`config.mk`:
```
export PLATFORM = ihp-sg13g2
export DESIGN_NAME = dual_writeback_arbiter
export DESIGN_NICKNAME = d
export VERILOG_FILES = /design/src/rtl/dual_writeback_arbiter_pkg.sv /design/src/rtl/wb_fifo.sv /design/src/rtl/dual_writeback_arbiter.sv
export SDC_FILE = /design/constraint.sdc
export NUM_CORES = 1
export LEC_CHECK = 0
export ABC_AREA = 0
export BUFFER_PORTS_ARGS = -buffer_cell sg13g2_buf_2
export CAP_MARGIN = 10
export CORE_ASPECT_RATIO = 1.75
export CORE_UTILIZATION = 55
export CTS_BUF_LIST = sg13g2_buf_4
export DETAILED_ROUTE_END_ITERATION = 12
export PLACE_DENSITY_LB_ADDON = 0.2
export SYNTH_ARGS = -nofsm -noshare
export SYNTH_HDL_FRONTEND = slang
export SYNTH_SLANG_ARGS = --single-unit
```
`constraint.sdc`:
```
create_clock -name clk -period 1.9 [get_ports clk]
set_clock_uncertainty 0.2 [all_clocks]
set_input_delay 0.285 -clock clk [delete_from_list [all_inputs] [get_ports clk]]
set_output_delay 0.285 -clock clk [all_outputs]
set_load 0.02 [all_outputs]
```
`src/rtl/dual_writeback_arbiter_pkg.sv`:
```
// Shared core constants and helpers for the dual write-back arbiter.
package dual_writeback_arbiter_pkg;

  localparam int unsigned XLEN          = 32;
  localparam int unsigned REG_ADDR_W    = 5;
  localparam int unsigned NUM_REGS      = 32;
  localparam int unsigned DEFAULT_DEPTH = 4;

  // Source feeding a register-file write port in a given cycle.
  typedef enum logic [1:0] {
    SrcNone,
    SrcAlu,
    SrcBuf,
    SrcLl
  } wb_src_e;

  function automatic logic [NUM_REGS-1:0] rd_onehot(input logic [REG_ADDR_W-1:0] rd);
    logic [NUM_REGS-1:0] oh;
    oh     = '0;
    oh[rd] = 1'b1;
    return oh;
  endfunction

endpackage

```
`src/rtl/wb_fifo.sv`:
```
// Long-latency result buffer: 1 write, 2 head reads, per-entry live bits and
// an rd-match kill so younger ALU writes can retire stale buffered results.
module wb_fifo #(
  parameter int unsigned XLEN  = dual_writeback_arbiter_pkg::XLEN,
  parameter int unsigned DEPTH = dual_writeback_arbiter_pkg::DEFAULT_DEPTH
) (
  input  logic            clk,
  input  logic            reset,
  input  logic            push,
  input  logic [4:0]      push_rd,
  input  logic [XLEN-1:0] push_data,
  input  logic [1:0]      pop_cnt,
  input  logic            kill0_en,
  input  logic [4:0]      kill0_rd,
  input  logic            kill1_en,
  input  logic [4:0]      kill1_rd,
  output logic            head0_valid,
  output logic            head0_live,
  output logic [4:0]      head0_rd,
  output logic [XLEN-1:0] head0_data,
  output logic            head1_valid,
  output logic            head1_live,
  output logic [4:0]      head1_rd,
  output logic [XLEN-1:0] head1_data,
  output logic            full,
  output logic            empty,
  output logic [31:0]     pending_mask
);
  import dual_writeback_arbiter_pkg::*;

  localparam int unsigned PtrW = $clog2(DEPTH);
  localparam int unsigned CntW = $clog2(DEPTH + 1);

  logic [PtrW-1:0]       rptr_q, rptr_d, wptr_q, wptr_d, rptr1;
  logic [CntW-1:0]       count_q, count_d;
  logic [DEPTH-1:0]      live_q, live_d, kill_hit;
  logic [REG_ADDR_W-1:0] rd_q [DEPTH];
  logic [REG_ADDR_W-1:0] rd_d [DEPTH];
  logic [XLEN-1:0]       data_q [DEPTH];
  logic [NUM_REGS-1:0]   pending_q, pending_d;

  assign rptr1        = rptr_q + 1'b1;
  assign full         = (count_q == CntW'(DEPTH));
  assign empty        = (count_q == '0);
  assign pending_mask = pending_q;

  // Per-entry kill match against the ALU lanes writing this cycle.
  always_comb begin
    kill_hit = '0;
    for (int unsigned i = 0; i < DEPTH; i++) begin
      kill_hit[i] = (kill0_en && (rd_q[i] == kill0_rd)) || (kill1_en && (rd_q[i] == kill1_rd));
    end
  end

  // Head views; live already excludes entries killed in this same cycle.
  always_comb begin
    head0_valid = !empty;
    head1_valid = (count_q > CntW'(1));
    head0_live  = head0_valid && live_q[rptr_q] && !kill_hit[rptr_q];
    head1_live  = head1_valid && live_q[rptr1] && !kill_hit[rptr1];
    head0_rd    = rd_q[rptr_q];
    head1_rd    = rd_q[rptr1];
    head0_data  = data_q[rptr_q];
    head1_data  = data_q[rptr1];
  end

  // Next-state: kill, pop, push, then rebuild the pending mask from the result.
  always_comb begin
    live_d = live_q & ~kill_hit;
    rd_d   = rd_q;
    rptr_d = rptr_q + PtrW'(pop_cnt);
    wptr_d = wptr_q;
    if (pop_cnt != 2'd0) live_d[rptr_q] = 1'b0;
    if (pop_cnt == 2'd2) live_d[rptr1] = 1'b0;
    if (push) begin
      live_d[wptr_q] = 1'b1;
      rd_d[wptr_q]   = push_rd;
      wptr_d         = wptr_q + 1'b1;
    end
    count_d   = count_q - CntW'(pop_cnt) + CntW'(push);
    pending_d = '0;
    for (int unsigned i = 0; i < DEPTH; i++) begin
      if (live_d[i]) pending_d = pending_d | rd_onehot(rd_d[i]);
    end
  end

  // Control state with asynchronous reset; in-flight results are dropped.
  always_ff @(posedge clk or posedge reset) begin
    if (reset) begin
      rptr_q    <= '0;
      wptr_q    <= '0;
      count_q   <= '0;
      live_q    <= '0;
      pending_q <= '0;
    end else begin
      rptr_q    <= rptr_d;
      wptr_q    <= wptr_d;
      count_q   <= count_d;
      live_q    <= live_d;
      pending_q <= pending_d;
    end
  end

  // Payload storage needs no reset; live bits qualify every entry.
  always_ff @(posedge clk) begin
    rd_q <= rd_d;
    if (push) data_q[wptr_q] <= push_data;
  end

endmodule

```
`src/rtl/dual_writeback_arbiter.sv`:
```
// Merges two zero-latency ALU lanes and a buffered long-latency stream onto two
// register-file write ports, keeping younger ALU results authoritative.
module dual_writeback_arbiter #(
  parameter int unsigned XLEN  = dual_writeback_arbiter_pkg::XLEN,
  parameter int unsigned DEPTH = dual_writeback_arbiter_pkg::DEFAULT_DEPTH
) (
  input  logic            clk,
  input  logic            reset,
  input  logic            alu0_valid,
  input  logic [4:0]      alu0_rd,
  input  logic [XLEN-1:0] alu0_data,
  input  logic            alu1_valid,
  input  logic [4:0]      alu1_rd,
  input  logic [XLEN-1:0] alu1_data,
  input  logic            ll_valid,
  input  logic [4:0]      ll_rd,
  input  logic [XLEN-1:0] ll_data,
  output logic            ll_ready,
  output logic            we1,
  output logic [4:0]      rd1,
  output logic [XLEN-1:0] wdata1,
  output logic            we2,
  output logic [4:0]      rd2,
  output logic [XLEN-1:0] wdata2,
  output logic [31:0]     pending_mask
);
  import dual_writeback_arbiter_pkg::*;

  logic            p1_alu, p2_alu, ll_kill, ll_take, bypass, push;
  logic [1:0]      n_free, pop_cnt;
  logic            head0_valid, head0_live, head1_valid, head1_live, head0_wr, head1_wr;
  logic [4:0]      head0_rd, head1_rd;
  logic [XLEN-1:0] head0_data, head1_data;
  logic            fifo_full, fifo_empty;
  wb_src_e         src1, src2;

  assign p1_alu   = alu0_valid && (alu0_rd != 5'd0);
  assign p2_alu   = alu1_valid && (alu1_rd != 5'd0);
  // A same-cycle ll result aimed at an ALU destination is already stale.
  assign ll_kill  = (p1_alu && (ll_rd == alu0_rd)) || (p2_alu && (ll_rd == alu1_rd));
  assign ll_ready = !reset && !fifo_full;
  assign ll_take  = ll_valid && ll_ready && (ll_rd != 5'd0) && !ll_kill;
  assign bypass   = ll_take && fifo_empty && (!p1_alu || !p2_alu);
  assign push     = ll_take && !bypass;

  // Drain slots = free ports, bounded by occupancy; dead heads still use a slot.
  always_comb begin
    n_free = {1'b0, !p1_alu} + {1'b0, !p2_alu};
    if (!head0_valid) begin
      pop_cnt = 2'd0;
    end else if (!head1_valid && (n_free == 2'd2)) begin
      pop_cnt = 2'd1;
    end else begin
      pop_cnt = n_free;
    end
    // Two drained entries with one rd: only the younger one may write.
    head0_wr = head0_live &&
               !((pop_cnt == 2'd2) && head1_live && (head1_rd == head0_rd));
    head1_wr = head1_live && (pop_cnt == 2'd2);
  end

  // Port source selection: ALU lane owns its port, then buffer head, then bypass.
  always_comb begin
    src1 = SrcNone;
    src2 = SrcNone;
    if (p1_alu)                 src1 = SrcAlu;
    else if (pop_cnt != 2'd0)   src1 = SrcBuf;
    else if (bypass)            src1 = SrcLl;
    if (p2_alu)                 src2 = SrcAlu;
    else if (pop_cnt != 2'd0)   src2 = SrcBuf;
    else if (bypass && p1_alu)  src2 = SrcLl;
  end

  // Write-port drive; port 2 takes head1 only when port 1 consumed head0.
  always_comb begin
    we1    = 1'b0;
    rd1    = '0;
    wdata1 = '0;
    we2    = 1'b0;
    rd2    = '0;
    wdata2 = '0;
    case (src1)
      SrcAlu: begin we1 = 1'b1;     rd1 = alu0_rd;  wdata1 = alu0_data;  end
      SrcBuf: begin we1 = head0_wr; rd1 = head0_rd; wdata1 = head0_data; end
      SrcLl:  begin we1 = 1'b1;     rd1 = ll_rd;    wdata1 = ll_data;    end
      default: ;
    endcase
    case (src2)
      SrcAlu: begin we2 = 1'b1; rd2 = alu1_rd; wdata2 = alu1_data; end
      SrcBuf: begin
        if (p1_alu) begin
          we2 = head0_wr; rd2 = head0_rd; wdata2 = head0_data;
        end else begin
          we2 = head1_wr; rd2 = head1_rd; wdata2 = head1_data;
        end
      end
      SrcLl:  begin we2 = 1'b1; rd2 = ll_rd; wdata2 = ll_data; end
      default: ;
    endcase
    if (reset) begin
      we1 = 1'b0;
      we2 = 1'b0;
    end
  end

  wb_fifo #(
    .XLEN  (XLEN),
    .DEPTH (DEPTH)
  ) u_wb_fifo (
    .clk          (clk),
    .reset        (reset),
    .push         (push),
    .push_rd      (ll_rd),
    .push_data    (ll_data),
    .pop_cnt      (pop_cnt),
    .kill0_en     (p1_alu),
    .kill0_rd     (alu0_rd),
    .kill1_en     (p2_alu),
    .kill1_rd     (alu1_rd),
    .head0_valid  (head0_valid),
    .head0_live   (head0_live),
    .head0_rd     (head0_rd),
    .head0_data   (head0_data),
    .head1_valid  (head1_valid),
    .head1_live   (head1_live),
    .head1_rd     (head1_rd),
    .head1_data   (head1_data),
    .full         (fifo_full),
    .empty        (fifo_empty),
    .pending_mask (pending_mask)
  );

endmodule

```
`ihp-sg13g2_excerpts/config.mk`:
```
# From ihp-sg13g2/config.mk (excerpt)
# The design's config.mk overrides what is set with ?=.
export DONT_USE_CELLS += \
sg13g2_lgcp_1 \
sg13g2_sighold \
sg13g2_slgcp_1 \
sg13g2_dfrbp_2
export MIN_ROUTING_LAYER    ?= Metal2
export MAX_ROUTING_LAYER    ?= Metal5
```
`ihp-sg13g2_excerpts/tech.lef`:
```
# From ihp-sg13g2/lef/sg13g2_tech.lef (excerpt)
LAYER Metal1
  TYPE ROUTING ;
  DIRECTION HORIZONTAL ;
  PITCH 0.42 ;
  WIDTH 0.16 ;
END Metal1
LAYER Metal2
  TYPE ROUTING ;
  DIRECTION VERTICAL ;
  PITCH 0.48 ;
  WIDTH 0.20 ;
END Metal2
LAYER Metal3
  TYPE ROUTING ;
  DIRECTION HORIZONTAL ;
  PITCH 0.42 ;
  WIDTH 0.20 ;
END Metal3
LAYER Metal4
  TYPE ROUTING ;
  DIRECTION VERTICAL ;
  PITCH 0.48 ;
  WIDTH 0.20 ;
END Metal4
LAYER Metal5
  TYPE ROUTING ;
  DIRECTION HORIZONTAL ;
  PITCH 0.42 ;
  WIDTH 0.20 ;
END Metal5
# From ihp-sg13g2/lef/sg13g2_stdcell.lef (excerpt)
SITE CoreSite
  CLASS CORE ;
  SIZE 0.48 BY 3.78 ;
END CoreSite
```
`ihp-sg13g2_excerpts/setRC.tcl`:
```
# From ihp-sg13g2/setRC.tcl (excerpt)
# kohm/um and pF/um, for estimates until the routed wires are extracted.
set_layer_rc -layer Metal2 -resistance 2.53519E-03 -capacitance 1.69121E-04
set_layer_rc -layer Metal3 -resistance 1.54329E-03 -capacitance 1.82832E-04
set_layer_rc -layer Metal4 -resistance 6.31424E-04 -capacitance 1.66454E-04
set_layer_rc -layer Metal5 -resistance 6.84051E-04 -capacitance 8.57431E-05
set_wire_rc -signal -resistance 2.07259E-03 -capacitance 1.73072E-04
set_wire_rc -clock -resistance 2.48603E-03 -capacitance 1.44812E-04
```
`ihp-sg13g2_excerpts/cells.lib`:
```
/* Parts of the Liberty data used for synthesis and timing (excerpt, values as in the source). It
   holds, for a selection of cell families, the type with the most total area after synthesis (run
   1). Some cells of the worst setup path after layout (run 1) are included. Delay tables are given
   for some arcs of that path, cut to the rows and columns near its slews and loads. Where several
   tables fit an arc's edges, the slowest sets its delay; tables that set no delay on this path are
   left out. The other tables are samples, cut to their first index points. Everything else is left
   out. */
/* ihp-sg13g2/lib/sg13g2_stdcell_typ_1p20V_25C.lib */
library (sg13g2_stdcell_typ_1p20V_25C) {
  delay_model : table_lookup;
  capacitive_load_unit (1,pf);
  leakage_power_unit : "1pW";
  time_unit : "1ns";
  voltage_unit : "1V";
  nom_temperature : 25;
  nom_voltage : 1.2;
  operating_conditions (sg13g2_stdcell_typ_1p20V_25C) {
    process : 1;
    temperature : 25;
    voltage : 1.2;
  }
  power_lut_template (POWER_7x7ds1) {
    variable_1 : input_transition_time;
    variable_2 : total_output_net_capacitance;
  }
  lu_table_template (TIMING_DELAY_7x7ds1) {
    variable_1 : input_net_transition;
    variable_2 : total_output_net_capacitance;
  }
  power_lut_template (passive_POWER_7x1ds1) {
    variable_1 : input_transition_time;
  }
  cell (sg13g2_a221oi_1) {
    area : 14.5152;
    pin (Y) {
      direction : "output";
      function : "!((A1*A2)+(B1*B2)+C1)";
      timing () {
        related_pin : "A2";
        timing_sense : negative_unate;
        timing_type : combinational;
        when : "(A1 * B1 * !B2 * !C1)";
        cell_rise (TIMING_DELAY_7x7ds1) {
          index_1 ("0.0186, 0.0966");
          index_2 ("0.001, 0.0234");
          values ( \
            "0.118621, 0.318279", \
            "0.148888, 0.349803" \
          );
        }
      }
    }
    pin (A1) {
      direction : "input";
      capacitance : 0.00296655;
    }
    pin (A2) {
      direction : "input";
      capacitance : 0.00300247;
    }
    pin (B1) {
      direction : "input";
      capacitance : 0.00292453;
    }
    pin (B2) {
      direction : "input";
      capacitance : 0.00302059;
    }
    pin (C1) {
      direction : "input";
      capacitance : 0.0028559;
    }
  }
  cell (sg13g2_a22oi_1) {
    area : 10.8486;
    cell_leakage_power : 138.865;
    pin (Y) {
      direction : "output";
      function : "!((A1*A2)+(B1*B2))";
    }
    pin (A1) {
      direction : "input";
      capacitance : 0.00310361;
    }
    pin (A2) {
      direction : "input";
      capacitance : 0.00309569;
    }
    pin (B1) {
      direction : "input";
      capacitance : 0.00303787;
    }
    pin (B2) {
      direction : "input";
      capacitance : 0.00301539;
    }
  }
  cell (sg13g2_buf_1) {
    area : 7.2576;
    cell_leakage_power : 110.317;
    pin (X) {
      direction : "output";
      function : "A";
    }
    pin (A) {
      direction : "input";
      capacitance : 0.00226339;
    }
  }
  cell (sg13g2_dfrbpq_1) {
    area : 48.9888;
    cell_leakage_power : 510.516;
    pin (Q) {
      direction : "output";
      function : "IQ";
    }
    pin (CLK) {
      direction : "input";
      capacitance : 0.00276968;
      internal_power () {
        rise_power (passive_POWER_7x1ds1) {
          index_1 ("0.0186, 0.0966, 0.174");
          values ( \
            "0.0110468, 0.0106605, 0.0106869" \
          );
        }
      }
    }
    pin (D) {
      direction : "input";
      capacitance : 0.00141962;
    }
    pin (RESET_B) {
      direction : "input";
      capacitance : 0.00508666;
    }
    ff (IQ,IQN) {
      clear : "RESET_B'";
      clocked_on : "CLK";
      next_state : "D";
    }
  }
  cell (sg13g2_dfrbpq_2) {
    area : 50.8032;
    pin (Q) {
      direction : "output";
      function : "IQ";
      timing () {
        related_pin : "CLK";
        timing_sense : non_unate;
        timing_type : rising_edge;
        cell_rise (TIMING_DELAY_7x7ds1) {
          index_1 ("0.0186, 0.0966");
          index_2 ("0.001, 0.0468, 0.078");
          values ( \
            "0.167479, 0.239245, 0.282804", \
            "0.205028, 0.276785, 0.320311" \
          );
        }
      }
    }
    pin (CLK) {
      direction : "input";
      capacitance : 0.00277906;
    }
    pin (D) {
      direction : "input";
      capacitance : 0.00142328;
    }
    pin (RESET_B) {
      direction : "input";
      capacitance : 0.00513072;
    }
    ff (IQ,IQN) {
      clear : "RESET_B'";
      clocked_on : "CLK";
      next_state : "D";
    }
  }
  cell (sg13g2_mux2_1) {
    area : 18.144;
    cell_leakage_power : 246.339;
    pin (X) {
      direction : "output";
      function : "(!S*A0)+(S*A1)";
      internal_power () {
        related_pin : "S";
        rise_power (POWER_7x7ds1) {
          index_1 ("0.0186, 0.0966");
          index_2 ("0.001, 0.0234, 0.039");
          values ( \
            "0.00907677, 0.00945737, 0.00948487", \
            "0.00898543, 0.00934673, 0.00940513" \
          );
        }
      }
    }
    pin (A0) {
      direction : "input";
      capacitance : 0.00278055;
    }
    pin (A1) {
      direction : "input";
      capacitance : 0.00288461;
    }
    pin (S) {
      direction : "input";
      capacitance : 0.00505031;
    }
  }
  cell (sg13g2_nand4_1) {
    area : 10.8864;
    pin (Y) {
      direction : "output";
      function : "!(A*B*C*D)";
      timing () {
        related_pin : "C";
        timing_sense : negative_unate;
        timing_type : combinational;
        cell_fall (TIMING_DELAY_7x7ds1) {
          index_1 ("0.0966, 0.174");
          index_2 ("0.001, 0.0234");
          values ( \
            "0.10484, 0.287102", \
            "0.122763, 0.31317" \
          );
        }
      }
    }
    pin (A) {
      direction : "input";
      capacitance : 0.00287103;
    }
    pin (B) {
      direction : "input";
      capacitance : 0.00301034;
    }
    pin (C) {
      direction : "input";
      capacitance : 0.00302907;
    }
    pin (D) {
      direction : "input";
      capacitance : 0.00299934;
    }
  }
  cell (sg13g2_nor3_2) {
    area : 16.3296;
    pin (Y) {
      direction : "output";
      function : "!(A+B+C)";
      timing () {
        related_pin : "C";
        timing_sense : negative_unate;
        timing_type : combinational;
        cell_rise (TIMING_DELAY_7x7ds1) {
          index_1 ("0.0186, 0.0966");
          index_2 ("0.001, 0.0468");
          values ( \
            "0.0462979, 0.253526", \
            "0.0695274, 0.282839" \
          );
        }
      }
    }
    pin (A) {
      direction : "input";
      capacitance : 0.00575969;
    }
    pin (B) {
      direction : "input";
      capacitance : 0.0057518;
    }
    pin (C) {
      direction : "input";
      capacitance : 0.00557185;
    }
  }
}
```
Word level (Yosys, flattened, before mapping):

Memories as Yosys holds them, arrays and structs flattened.
Index checks and enable logic that the tools add are counted.

* flip-flop bits (word level): 63
* bits in writable memories: 128
* input bits: 116
* output and inout port bits: 109
* logic and storage cells: 188
* memories kept: 1

* $add $sub $neg: 6
* $lt $le $gt $ge: 19
* eq/ne operators: 20
* multiplexer cells: 60
* bitwise gates (word level): 13
* reductions and logical operators: 60

Memories
* u_wb_fifo.data_q: words 4, width 32, rd ports 2, clocked after Yosys merged registers in 0, write ports 1, RTL line wb_fifo.sv:39 `logic [XLEN-1:0] data_q [DEPTH];`

Operator list (number)
* $pmux 32 s3: 2
* $mux 32: 5
* $or 32x32->32: 3
* $eq 5x5->1: 11
* $logic_and 1x1->1: 36
* $mux 5: 6
* $pmux 5 s3: 2
* $lt 5x6->1 const B: 4
* $bmux 5 s2: 2
* $bwmux 20: 1
* $demux 1 s5: 4
* $ge 5x1->1 const B: 4
* $mux 20: 1
* $mux 1: 16
* $mux 2: 8
* $reduce_bool 5->1: 3
* $and 4x4->4: 3
* $eq 2x2->1 const B: 6
* $mux 4: 3
* $not 4->4: 3
* $logic_not 1->1: 11
* $demux 5 s2: 1
* $ge 3x3->1 const B: 3
* $lt 2x3->1 const B: 3
* 19 further kinds: 37

Depth between registers and ports, before layout:

Gate-level depths: netlist (run 1).

* depth in word-level cells: 22
* mapped depth: 14

By module:

A second synthesis (run 1) with hierarchy kept.

* cell total of the unflattened synthesis: 1365
* area, all modules: 24468.7 um2

By module, submodules not included
* wb_fifo: times used 1, cells each 973, area an instance 20585.0 um2, sequential area each 9356.9 um2
* dual_writeback_arbiter: times used 1, cells each 392, area an instance 3883.6 um2, sequential area each 0.0 um2

Least setup slack after synthesis (run 1):

No wires, ideal clock.

* kind: input port to output port
* start point: in alu0_rd[4]
* end point: out wdata2[19]
* data arrival time: 1.683 ns
* data required time: 1.415 ns
* setup slack: -0.268 ns
* stages on the path: 10
* buffers on the path: 4
* path through: buf_4 nor4_2 a21o_1 buf_2 buf_2 buf_1 mux2_1 mux4_1 nand3_1 nand2_1

* cells in the longest elaborated chain, start to end: 14

Ends and longest elaborated chain
* start: declaration: RTL line dual_writeback_arbiter.sv:10 `input logic [4:0] alu0_rd,`
* parallel branches: the longest is 13 deep, another holds $add 1x1->2
* $pmux 32 s3 (*): RTL line dual_writeback_arbiter.sv:88 `case (src2)`
* end: declaration: RTL line dual_writeback_arbiter.sv:24 `output logic [XLEN-1:0] wdata2,`

Every way passes the cells marked *.

Final worst setup path (run 1):

* start point: reg u_wb_fifo.count_q[1]
* end point: out wdata2[7]

* cells in the longest elaborated chain, start to end: 14

Ends and longest elaborated chain
* start: declaration: RTL line wb_fifo.sv:35 `logic [CntW-1:0] count_q, count_d;`
* start signal: assignment: RTL line wb_fifo.sv:98 `count_q <= count_d;`
* parallel branches: the longest is 10 deep, another holds $gt 3x1->1
* $mux 2 (*): RTL line dual_writeback_arbiter.sv:70 `else if (pop_cnt != 2'd0) src2 = SrcBuf;`
* $mux 2 (*): RTL line dual_writeback_arbiter.sv:69 `if (p2_alu) src2 = SrcAlu;`
* $eq 2x2->1 / $eq 2x1->1 (equally long branches): RTL line dual_writeback_arbiter.sv:88
* $pmux 32 s3 (*): RTL line dual_writeback_arbiter.sv:88

Marked as above.

Cells and area after synthesis (run 1), for the excerpt's cell types:

Instances and area
* dfrbpq_1: number 191, total area 9356.9 um2
* mux2_1: number 223, total area 4046.1 um2
* a22oi_1: number 133, total area 1442.9 um2
* buf_1: number 161, total area 1168.5 um2
* a221oi_1: number 23, total area 333.8 um2
* nand4_1: number 11, total area 119.8 um2
* nor3_2: number 4, total area 65.3 um2
* other types (26): number 912, total area 10334.8 um2
* total: number 1658, total area 26868.1 um2

Slew, load and delay along the final worst setup path (run 1):

Loads are pin plus wire capacitance. Wire resistance can move a delay away from a plain table lookup.

* kind: flip-flop to output port
* clock arrival at the launching flip-flop: 0.4145 ns

Arcs
* dfrbpq_2: pins CLK->Q, transitions rise->rise, wire delay to the input 0.0000 ns, input slew 0.0434 ns, output load 0.0115 pF, arc delay 0.1958 ns, output arrival 0.6103 ns
* nor2_2: pins B->Y, transitions rise->fall, wire delay to the input 0.0001 ns, input slew 0.0373 ns, output load 0.0195 pF, arc delay 0.0510 ns, output arrival 0.6615 ns
* a221oi_1: pins A2->Y, transitions fall->rise, wire delay to the input 0.0007 ns, input slew 0.0422 ns, output load 0.0069 pF, arc delay 0.1808 ns, output arrival 0.8430 ns
* nand4_1: pins C->Y, transitions rise->fall, wire delay to the input 0.0001 ns, input slew 0.1517 ns, output load 0.0178 pF, arc delay 0.2587 ns, output arrival 1.1017 ns
* buf_8: pins A->X, transitions fall->fall, wire delay to the input 0.0004 ns, input slew 0.2270 ns, output load 0.0124 pF, arc delay 0.1415 ns, output arrival 1.2435 ns
* nor3_2: pins C->Y, transitions fall->rise, wire delay to the input 0.0002 ns, input slew 0.0294 ns, output load 0.0158 pF, arc delay 0.1165 ns, output arrival 1.3602 ns
* buf_8: pins A->X, transitions rise->rise, wire delay to the input 0.0002 ns, input slew 0.1298 ns, output load 0.1082 pF, arc delay 0.1453 ns, output arrival 1.5057 ns
* buf_8: pins A->X, transitions rise->rise, wire delay to the input 0.0054 ns, input slew 0.0690 ns, output load 0.0381 pF, arc delay 0.0946 ns, output arrival 1.6057 ns
* a22oi_1: pins B2->Y, transitions rise->fall, wire delay to the input 0.0000 ns, input slew 0.0333 ns, output load 0.0137 pF, arc delay 0.0943 ns, output arrival 1.7000 ns
* nand2_2: pins A->Y, transitions fall->rise, wire delay to the input 0.0003 ns, input slew 0.1178 ns, output load 0.0132 pF, arc delay 0.0672 ns, output arrival 1.7675 ns
* buf_8: pins A->X, transitions rise->rise, wire delay to the input 0.0002 ns, input slew 0.0526 ns, output load 0.0224 pF, arc delay 0.0807 ns, output arrival 1.8485 ns

* data arrival time: 1.8488 ns
* data required time: 1.4150 ns
* setup slack: -0.4338 ns

==> results by group, run 1 <==
Synth
  • Simple-Gate Fraction of Synth Area: roughly 18%
  • Mux contribution to synthesized area: 24.8%
  • Post-synthesis cell count: 1658
  • Largest family of logic cells by synthesized area: multiplexers
  • YS warnings: 1
  • Avg Cell Area, Syn: 16.2 µm²
  • Top FF cell, synth: dfrbpq_1
  • Post-synthesis compound-gate area fraction: a little under an eighth
  • Post-synthesis sequential area ratio: 34.8%
  • Synthesized flop and latch total: around 190
  • XOR/XNOR share of the synthesized area: 3.24%
  • Synth cell types: 33
  • Mapped Area: 26900 µm²

Critical path
  • Slowest stage cell, crit path: nand4_1
  • Worst Setup Start Kind: register
  • Reg-to-reg slack, setup: -0.22 ns
  • Reg2reg end: u_wb_fifo.pending_mask[19]
  • Instance count on the critical path: 10
  • RR Startpoint: u_wb_fifo.count_q[1]
  • Maximum fanout along the worst path: 8
  • R2R depth: 13
  • Most used cell, CP: buf_8
  • Critical Path Max Stage Delay: 0.26 ns
  • CP required: 1.41 ns
  • Worst setup EP type: primary output
  • Top delay family on crit path: simple AND/OR/NAND/NOR gates
  • Bufs and invs on worst path: 4
  • WS Path Type: reg -> out
  • CP cell instances: nor2_2 -> a221oi_1 -> nand4_1 -> buf_8 -> nor3_2 -> buf_8 -> buf_8 -> a22oi_1 -> nand2_2 -> buf_8
  • CP startpoint: u_wb_fifo.count_q[1]
  • CP arrival: roughly 1.9 ns
  • CP Capture Point: wdata2[7]

Timing
  • Setup WS post-layout: -0.434 ns
  • Max-fanout violation count: 1
  • Final Hold Fails: 0
  • Slew HR: 74.2%
  • Max Clk Rate: 428 MHz
  • Unrepaired setup endpoints after global routing: true
  • Crit share post-route: 123%
  • Slew Limit Fails: 0
  • # setup viols final: 215
  • Worst-Margin Slew: 0.648 ns
  • Min Hold Slack: around 0.096 ns
  • Min Tclk post-route: 2.33 ns

Route
  • Wire length on Metal2: between 30000 and 40000 µm
  • Vias per cell: a little under 7
  • Final ANT Viol Nets: 0
  • Metal3 wire len: 26100 µm
  • DRT iter0 DRCs: 1463
  • Drt pass-1 iters: 5
  • Drt drc: 0
  • DRT Wirelength: 72600 µm
  • Via Count: between 15000 and 20000
  • Metal4 WL: 9450 µm
  • Avg WL per Cell: 31.7 µm

Global routing
  • Initial antenna violation count: 0
  • First-pass GRT wire length: ~110000 µm
  • GR Overflow Total: 0
  • Largest net degree at the start of global routing: 17
  • GRT Util Overall: 14.3%
  • Vias in the first global route: ~15000

Power
  • Share of power burned in registers: 44.7%
  • Switch share: 31.7%
  • Logic pwr share: 45.6%
  • P_leak: 1110 nW
  • P_sw: 0.00636 W
  • Internal power: approximately 0.014 W
  • Power Density: 575 nW/µm²
  • Max IR drop VDD: ~16 mV
  • Clk pwr share: 9.7%

Clock network
  • Clk pin slew, worst setup/hold paths: 0.05 ns
  • CTS tree: done
  • CTS H-tree depth: 5
  • CTS Sinks: 191
  • Clock Latency Late Sink: 0.44 ns
  • Longest Clk Path Bufs: 3
  • CTS Buf Count: between 40 and 50
  • Clock root cell: buf_4

Outcome
  • Status: finished, violations left
  • Violations in the final reports: fanout limit, setup timing

Floorplan
  • Die W: 202 µm
  • CORE AREA: 47800 µm²
  • Row Count: 76
  • DIE HEIGHT: 327 µm
  • Ports: 225
  • Full die area: 66200 µm²
  • Initial Util: 56.2%
  • Tapcells: 0

Place
  • Port Buffer Count: 224
  • Setup WS pre-CTS: -0.735 ns
  • Detail Placement HPWL: 57700 µm
  • GP Congestion: a little under 0.6

Cells and area
  • # nets final: about 2400
  • Number of diodes: 0
  • Final Util: 72.9%
  • Commonest non-fill, non-tap cell in the layout: buf_2
  • Commonest cells after routing, fill and taps aside: buf_2 (281), buf_1 (220), mux2_1 (214)
  • Number of fill cells in the layout: 2115
  • Storage element area: 9380 µm²
  • Proportion of layout cells with a drive suffix above 1: 24.4%
  • Area Overhead vs Synth: 29.8%
  • Area of the multi-input gates: 15600 µm²

Min path
  • Min-Delay Path Class: in -> reg

Flow run
  • Max-Cap Viols: 0
-- how the worst min path moves through the flow --
stage / start / to / slack (ns) / cells after the start
2_1_floorplan: u_wb_fifo.data_q[3][0] / u_wb_fifo.data_q[3][0] / 0.12 / 1
3_3_place_gp: u_wb_fifo.wptr_q[0] / u_wb_fifo.wptr_q[0] / 0.11 / 1
3_5_place_dp: u_wb_fifo.wptr_q[0] / u_wb_fifo.wptr_q[0] / 0.11 / 1
4_1_cts: ll_rd[2] / u_wb_fifo.pending_mask[2] / 0.07 / 5
5_1_grt: ll_rd[2] / u_wb_fifo.pending_mask[2] / 0.04 / 5
6_report: ll_rd[2] / u_wb_fifo.rd_q[2] / 0.1 / 4
-- through the flow --
step / setup TNS [ns] / total power, W / cells / area [µm²]
finish: -40.64 / 0.0201 / 2290 / 34900
detailed placement: -92.86 / 0.0175 / 2175 / 31900
global placement: -80.15 / 0.0173 / 2175 / 31900
global route: -73.48 / 0.0210 / 2290 / 34900
floorplan: -1.92 / 0.0149 / 1805 / 28500
CTS: -41.47 / 0.0198 / 2276 / 34300
-- worst min-delay path: stages --
cell and delay, ns:
buf_2 0.07, buf_2 0.13, inv_1 0.11, o21ai_1 0.09
-- routing by layer --
layer	vias up	share of wire, %	global-route usage, %
Metal1	7283	-	-
Metal2	7054	51	39.0
Metal3	1043	36	17.7
Metal4	9	13	3.50
Metal5	-	0.033	0
-- cells in the mapped netlist, types with 17 or more instances --
| cell type | n | share of area [%] |
|---|---|---|
| mux2_1 | 223 | 15 |
| dfrbpq_1 | 191 | 35 |
| buf_1 | 161 | 4.3 |
| nand2_1 | 156 | 4.2 |
| a22oi_1 | 133 | 5.4 |
| o21ai_1 | 115 | 3.9 |
| nor3_1 | 114 | 3.8 |
| nand2b_1 | 68 | 2.3 |
| mux4_1 | 66 | 9.4 |
| nand3_1 | 61 | 2.1 |
| buf_2 | 57 | 1.9 |
| nor2_1 | 41 | 1.1 |
| and2_1 | 40 | 1.4 |
| xor2_1 | 37 | 2.0 |
| inv_1 | 32 | 0.65 |
| a221oi_1 | 23 | 1.2 |
| xnor2_1 | 23 | 1.2 |
| a21oi_1 | 22 | 0.74 |
| buf_4 | 17 | 0.92 |
-- layout make-up --
type / instances / area share [%]
Clock buffer: 49 / 2.04
Inverter: 32 / 0.505
Timing Repair Buffer: 672 / 22.7
Sequential cell: 191 / 26.9
Clock inverter: 1 / 0.0156
Multi-Input combinational cell: 1197 / 44.8
Tie cell: 148 / 3.08
-- logic make-up (layout without fill, tap and decap cells) --
logic type	Yosys count	after routing
DFF	191	191
and+or+nand+nor	543	543
other	1	148
xor gates and xnor gates	60	60
buffers and inverters	269	754
AOI/OAI and AO/OA	300	300
muxes	294	294
-- sequential cells by signal, summed over array words and instances (netlist names) --
register and flops:
u_wb_fifo.live_q 4, u_wb_fifo.wptr_q 2, u_wb_fifo.pending_mask 32, u_wb_fifo.data_q 128
u_wb_fifo.rptr_q 2, u_wb_fifo.count_q 3, u_wb_fifo.rd_q 20
-- power by group through the flow --
| stage | registers [W] | logic, W | clock network, W |
|---|---|---|---|
| finish | 0.00897 | 0.00915 | 0.00194 |
| global route | 0.00913 | 0.00974 | 0.00213 |
| CTS | 0.00895 | 0.00888 | 0.00196 |
| detailed placement | 0.00900 | 0.00854 | 0 |
| global placement | 0.00892 | 0.00835 | 0 |
| floorplan | 0.00849 | 0.00643 | 0 |
-- repair_timing --
action                     4_1_cts  5_1_grt
setup endpoints to repair      240      259
hold endpoints to repair       129        0
resized for setup              137       68
setup buffers                   18       16
hold buffers                    33        0
pin swaps                       44       52
(Power assumes the default switching activity.)
==> run 2: changes to the inputs <==
CELL_PAD_IN_SITES_DETAIL_PLACEMENT = 0   (was not set)
CELL_PAD_IN_SITES_GLOBAL_PLACEMENT = 1   (was not set)
CORE_UTILIZATION = 44   (was 55)
==> results by group, run 2 (same netlist as run 1, synthesis figures left out) <==
Global routing
  • GR Overflow Total: 0 (unchanged)
  • Largest net degree at the start of global routing: 17 (unchanged)
  • First-pass GRT wire length: 112000 µm (was 109000 µm)
  • Vias in the first global route: 14807 (was 14751)
  • Initial antenna violation count: 0 (unchanged)
  • GRT Util Overall: 12.3% (was 14.3%)

Critical path
  • CP startpoint: u_wb_fifo.count_q[0] (was u_wb_fifo.count_q[1])
  • WS Path Type: reg -> out (unchanged)
  • Most used cell, CP: buf_8 (unchanged)
  • Top delay family on crit path: buffers and inverters (was simple AND/OR/NAND/NOR gates)
  • CP required: 1.41 ns (about the same)
  • Worst setup EP type: primary output (unchanged)
  • Slowest stage cell, crit path: dfrbpq_2 (was nand4_1)
  • RR Startpoint: u_wb_fifo.count_q[0] (was u_wb_fifo.count_q[1])
  • Critical Path Max Stage Delay: 0.20 ns (was 0.26 ns)
  • Worst Setup Start Kind: register (unchanged)
  • CP arrival: 1.89 ns (was 1.85 ns)
  • Maximum fanout along the worst path: 3 (was 8)
  • Bufs and invs on worst path: 6 (was 4)
  • CP cell instances: nor2_2 -> a221oi_1 -> buf_2 -> nand4_1 -> buf_8 -> buf_1 -> buf_8 -> buf_8 -> nor2_2 -> nand2_2 -> nand4_1 -> and2_2 -> buf_8 (was nor2_2 -> a221oi_1 -> nand4_1 -> buf_8 -> nor3_2 -> buf_8 -> buf_8 -> a22oi_1 -> nand2_2 -> buf_8)

Route
  • Drt drc: 0 (unchanged)
  • DRT iter0 DRCs: 1081 (was 1463)
  • Final ANT Viol Nets: 0 (unchanged)
  • DRT Wirelength: 76700 µm (was 72600 µm)
  • Via Count: 15107 (was 15389)
  • Vias per cell: 6.52 (was 6.72)
  • Avg WL per Cell: 33.1 µm (was 31.7 µm)
  • Drt pass-1 iters: 5 (unchanged)

Min path
  • Min-delay src: ll_rd[1] (was ll_rd[2])
  • Min-Delay Path Class: in -> reg (unchanged)

Floorplan
  • CORE AREA: 60500 µm² (was 47800 µm²)
  • DIE HEIGHT: 362 µm (was 327 µm)
  • Tapcells: 0 (unchanged)
  • Initial Util: 44.4% (was 56.2%)
  • Row Count: 86 (was 76)
  • Die W: 222 µm (was 202 µm)
  • Full die area: 80300 µm² (was 66200 µm²)
  • Ports: 225 (unchanged)

Outcome
  • Status: finished, violations left (unchanged)
  • Violations in the final reports: fanout limit, setup timing (unchanged)

Clock network
  • CTS Buf Count: 49 (unchanged)
  • Clock Latency Late Sink: 0.43 ns (was 0.44 ns)
  • Longest Clk Path Bufs: 3 (unchanged)
  • CTS Sinks: 191 (unchanged)
  • CTS H-tree depth: 5 (unchanged)
  • Clk pin slew, worst setup/hold paths: 0.05 ns (about the same)
  • CTS tree: done (unchanged)
  • Clock root cell: buf_4 (unchanged)

Timing
  • Crit share post-route: 125% (was 123%)
  • # setup viols final: 258 (was 215)
  • Worst-Margin Slew: 0.467 ns (was 0.648 ns)
  • Slew Limit Fails: 0 (unchanged)
  • Unrepaired setup endpoints after global routing: true (unchanged)
  • Final Hold Fails: 0 (unchanged)
  • Slew HR: 81.4% (was 74.2%)
  • Setup TNS: -53.09 ns (was -40.64 ns)
  • Min Tclk post-route: 2.37 ns (was 2.33 ns)
  • Setup WS post-layout: -0.472 ns (was -0.434 ns)
  • Min Hold Slack: 0.0665 ns (was 0.0955 ns)
  • Max-fanout violation count: 1 (unchanged)
  • Max Clk Rate: 422 MHz (was 428 MHz)

Cells and area
  • Largest Register: u_wb_fifo.data_q (unchanged)
  • Max reg flops: 128 (unchanged)
  • Proportion of layout cells with a drive suffix above 1: 24.9% (was 24.4%)
  • # nets final: 2433 (was 2407)
  • Final instance area: 35800 µm² (was 34900 µm²)
  • Area Overhead vs Synth: 33.4% (was 29.8%)
  • Number of fill cells in the layout: 3216 (was 2115)
  • Commonest cells after routing, fill and taps aside: buf_2 (265), buf_1 (238), mux2_1 (218) (was buf_2 (281), buf_1 (220), mux2_1 (214))
  • Number of diodes: 0 (unchanged)
  • Commonest non-fill, non-tap cell in the layout: buf_2 (unchanged)

Flow run
  • Max-Cap Viols: 0 (unchanged)

Place
  • Placed inst area: 32300 µm² (was 31900 µm²)
  • GP Congestion: 0.574 (was 0.594)
  • Port Buffer Count: 224 (unchanged)
  • Detail Placement HPWL: 61000 µm (was 57700 µm)

Power
  • Max IR drop VDD: 14.7 mV (was 16.1 mV)
  • P_leak: 1830 nW (was 1110 nW)
  • Power Density: 572 nW/µm² (was 575 nW/µm²)
-- run 2: changes by cell type in the layout (fill, tap and decap cells not counted), sizes merged --
cell	previous run	this run
buf	688	714
-- run 2: timing repair --
| item | 4_1_cts | 5_1_grt |
|---|---|---|
| endpoints found under the setup margin | 228 | 263 |
| pin swaps | 88 | 38 |
| hold buffers | 33 | 0 |
| setup buffers | 50 | 16 |
| gates resized for setup | 185 | 55 |
| hold endpoints to repair | 129 | 0 |
-- run 2: layout make-up --
type	instances	area, µm²	share of cell area, %
clock inverter	1	5.44	0.0152
multi-input combinational	1197	15600	43.7
sequential	191	9390	26.2
clock buffer	49	711	1.98
timing repair buffer	698	8830	24.6
inverter	32	176	0.491
tie	148	1070	3.00
-- run 2: through the flow --
step	setup WS, ns	util, %	power [W]	instances
after CTS	-0.472	58.6	0.0203	2316
after floorplan	-0.0530	-	0.0149	1805
after global routing	-0.610	59.2	0.0215	2316
after global placement	-0.499	53.3	0.0176	2186
final	-0.472	59.2	0.0205	2316
after detailed placement	-0.452	53.3	0.0178	2186
-- run 2: layer usage --
| layer | vias to the layer above | wire length, µm | GRT usage, % |
|---|---|---|---|
| Metal1 | 7338 | - | - |
| Metal2 | 6986 | 39600 | 32.6 |
| Metal4 | 2 | 7080 | 1.27 |
| Metal5 | - | 4 | 0 |
| Metal3 | 781 | 30000 | 17.0 |
-- run 2: final timing paths --
kind                            slack (ns)                          to  cells after the start
worst max-delay path                 -0.47                         we2                     13
worst min-delay path                  0.07          u_wb_fifo.rd_q[16]                      4
worst min register to register        0.15     u_wb_fifo.data_q[3][28]                      1
max in group asynchronous             0.92  u_wb_fifo.pending_mask[17]                      5
min in group asynchronous             0.13         u_wb_fifo.live_q[2]                      3
worst max register to register       -0.30  u_wb_fifo.pending_mask[17]                     14
-- run 2: tightest hold or removal path: stages --
cell     delay, ns
buf_2         0.10
buf_1         0.16
nand2_1       0.06
o21ai_1       0.04
-- run 2: where the power goes --
group	total [W]	internal, W	switching, W
clock network	0.00198	0.000948	0.00103
registers	0.00900	0.00782	0.00118
logic	0.00953	0.00522	0.00431
==> run 3: changes to the inputs <==
CORE_UTILIZATION = 52   (was 44)
clock period = 2.8 ns   (was 1.9 ns; I/O delays follow)
==> results by group, run 3 (same netlist as run 1, synthesis figures left out) <==
Critical path
  • RR Startpoint: u_wb_fifo.count_q[0] (unchanged)
  • CP startpoint: alu0_rd[0] (was u_wb_fifo.count_q[0])
  • Instance count on the critical path: 11 (was 13)
  • Worst setup EP type: primary output (unchanged)
  • Reg-to-reg slack, setup: 0.44 ns (was -0.30 ns)
  • Most used cell, CP: buf_2 (was buf_8)
  • CP cell instances: buf_2 -> nor4_2 -> a21o_1 -> buf_8 -> buf_1 -> buf_2 -> mux2_1 -> mux4_1 -> nand3_1 -> nand2_1 -> buf_2 (was nor2_2 -> a221oi_1 -> buf_2 -> nand4_1 -> buf_8 -> buf_1 -> buf_8 -> buf_8 -> nor2_2 -> nand2_2 -> nand4_1 -> and2_2 -> buf_8)
  • Slowest stage cell, crit path: a21o_1 (was dfrbpq_2)
  • Worst Setup Start Kind: input pin (was register)
  • R2R depth: 11 (was 14)
  • Bufs and invs on worst path: 5 (was 6)
  • Critical Path Max Stage Delay: 0.24 ns (was 0.20 ns)
  • CP arrival: 2.06 ns (was 1.89 ns)
  • WS Path Type: in -> out (was reg -> out)
  • CP required: 2.18 ns (was 1.41 ns)
  • Top delay family on crit path: buffers and inverters (unchanged)
  • Maximum fanout along the worst path: 8 (was 3)

Route
  • Avg WL per Cell: 33.5 µm (was 33.1 µm)
  • Drt drc: 0 (unchanged)
  • Via Count: 14456 (was 15107)
  • Drt pass-1 iters: 5 (unchanged)
  • DRT iter0 DRCs: 1331 (was 1081)
  • Vias per cell: 6.78 (was 6.52)
  • DRT Wirelength: 71500 µm (was 76700 µm)
  • Final ANT Viol Nets: 0 (unchanged)

Cells and area
  • Number of fill cells in the layout: 2734 (was 3216)
  • Proportion of layout cells with a drive suffix above 1: 17.3% (was 24.9%)
  • Commonest non-fill, non-tap cell in the layout: buf_2 (unchanged)
  • Area Overhead vs Synth: 17.0% (was 33.4%)
  • Max reg flops: 128 (unchanged)
  • Area of the multi-input gates: 15400 µm² (was 15600 µm²)
  • Final Util: 61.4% (was 59.2%)
  • Largest Register: u_wb_fifo.data_q (unchanged)
  • Final instance area: 31400 µm² (was 35800 µm²)
  • # nets final: 2248 (was 2433)
  • Commonest cells after routing, fill and taps aside: buf_2 (272), mux2_1 (223), buf_1 (192) (was buf_2 (265), buf_1 (238), mux2_1 (218))
  • Storage element area: 9360 µm² (was 9390 µm²)
  • Number of diodes: 0 (unchanged)

Timing
  • Min Tclk post-route: 2.68 ns
  • Final Hold Fails: 0 (unchanged)
  • Min Hold Slack: 0.0418 ns (was 0.0665 ns)
  • # setup viols final: 0 (was 258)
  • Unrepaired setup endpoints after global routing: false (was true)
  • Setup TNS: 0 ns (was -53.09 ns)
  • Crit share post-route: 95.7%
  • Setup WS post-layout: 0.119 ns (was -0.472 ns)
  • Slew HR: 79.6% (was 81.4%)
  • Slew Limit Fails: 0 (unchanged)
  • Max-fanout violation count: 1 (unchanged)
  • Max Clk Rate: 373 MHz
  • Worst-Margin Slew: 0.512 ns (was 0.467 ns)

Place
  • GP Congestion: 0.560 (was 0.574)
  • Setup WS pre-CTS: 0.0463 ns (was -0.452 ns)
  • Detail Placement HPWL: 57700 µm (was 61000 µm)
  • Placed inst area: 30300 µm² (was 32300 µm²)
  • Port Buffer Count: 224 (unchanged)

Clock network
  • Clock Latency Late Sink: 0.43 ns (about the same)
  • CTS tree: done (unchanged)
  • CTS Sinks: 191 (unchanged)
  • CTS H-tree depth: 5 (unchanged)
  • Clk pin slew, worst setup/hold paths: 0.05 ns (about the same)
  • CTS Buf Count: 49 (unchanged)
  • Clock root cell: buf_4 (unchanged)
  • Longest Clk Path Bufs: 3 (unchanged)

Floorplan
  • Ports: 225 (unchanged)
  • Full die area: 69400 µm² (was 80300 µm²)
  • DIE HEIGHT: 336 µm (was 362 µm)
  • CORE AREA: 51200 µm² (was 60500 µm²)
  • Initial Util: 52.5% (was 44.4%)
  • Row Count: 79 (was 86)
  • Tapcells: 0 (unchanged)
  • Die W: 207 µm (was 222 µm)

Global routing
  • Vias in the first global route: 13796 (was 14807)
  • GR Overflow Total: 0 (unchanged)
  • First-pass GRT wire length: 104000 µm (was 112000 µm)
  • Initial antenna violation count: 0 (unchanged)
  • Largest net degree at the start of global routing: 17 (unchanged)
  • GRT Util Overall: 13.3% (was 12.3%)

Min path
  • Min-Delay Path Class: in -> reg (unchanged)
  • Min-delay src: ll_data[12] (was ll_rd[1])
  • Hold path cells: 2 (was 4)

Power
  • Max IR drop VDD: 5.43 mV (was 14.7 mV)
  • P_leak: 1410 nW (was 1830 nW)
  • Power Density: 417 nW/µm² (was 572 nW/µm²)

Outcome
  • Violations in the final reports: fanout limit (was fanout limit, setup timing)
  • Status: finished, violations left (unchanged)

Flow run
  • Max-Cap Viols: 0 (unchanged)
run 3: cell count changes in the layout (fill, tap and decap cells not counted), moves of 18 or more:
| cell | delta |
|---|---|
| nand2_2 | -35 |
| nand2_1 | +35 |
| buf_1 | -46 |
| buf_8 | -87 |
| dfrbpq_1 | +18 |
| buf_16 | -29 |
| dfrbpq_2 | -18 |
run 3: what timing repair did:
action / 4_1_cts / 5_1_grt
setup buffers: 0 / 7
resized for setup: 2 / 13
setup endpoints to repair: 33 / 58
endpoints found under the hold margin: 3 / 48
hold buffers: 2 / 18
pin swaps: 2 / 4
run 3: area by class of cell:
class / count / area share [%]
Multi-Input combinational cell: 1197 / 48.9
Sequential cell: 191 / 29.8
Timing Repair Buffer: 513 / 15.1
Tie cell: 148 / 3.42
Clock buffer: 49 / 2.26
Inverter: 32 / 0.554
Clock inverter: 1 / 0.0173
run 3: worst reg2reg max path, delay by kind of cell, from the launching register on:
kind | cells | stage delay [ns]
buffers and inverters | 6 | 0.91
AND/OR/NAND/NOR | 3 | 0.46
AO/OA/AOI/OAI | 1 | 0.23
flip-flops | 1 | 0.23
multiplexers | 1 | 0.20
run 3: stage by stage:
step,total power [W],cells
finish,0.0131,2131
global route,0.0137,2131
CTS,0.0130,2106
detailed placement,0.0117,2054
global placement,0.0115,2054
floorplan,0.0101,1805
run 3: power by group:
group          total, W  switching [W]  internal, W
clock network   0.00132       0.000674     0.000643
logic           0.00563        0.00269      0.00294
registers       0.00615       0.000873      0.00528
run 3: final timing paths:
path,to
max,wdata2[23]
max reg2reg,u_wb_fifo.data_q[1][11]
min in group asynchronous,u_wb_fifo.count_q[1]
min reg2reg,u_wb_fifo.wptr_q[0]
min,u_wb_fifo.data_q[3][12]
max in group asynchronous,u_wb_fifo.wptr_q[1]
run 3: per-layer routing:
metal	global-route usage (%)	up-vias	routed length, µm	share of wire (%)
Metal2	35.8	6662	37200	52
Metal3	17.1	818	26300	37
Metal4	2.50	2	7930	11
Metal5	0	-	16	0.022
Metal1	-	6974	-	-
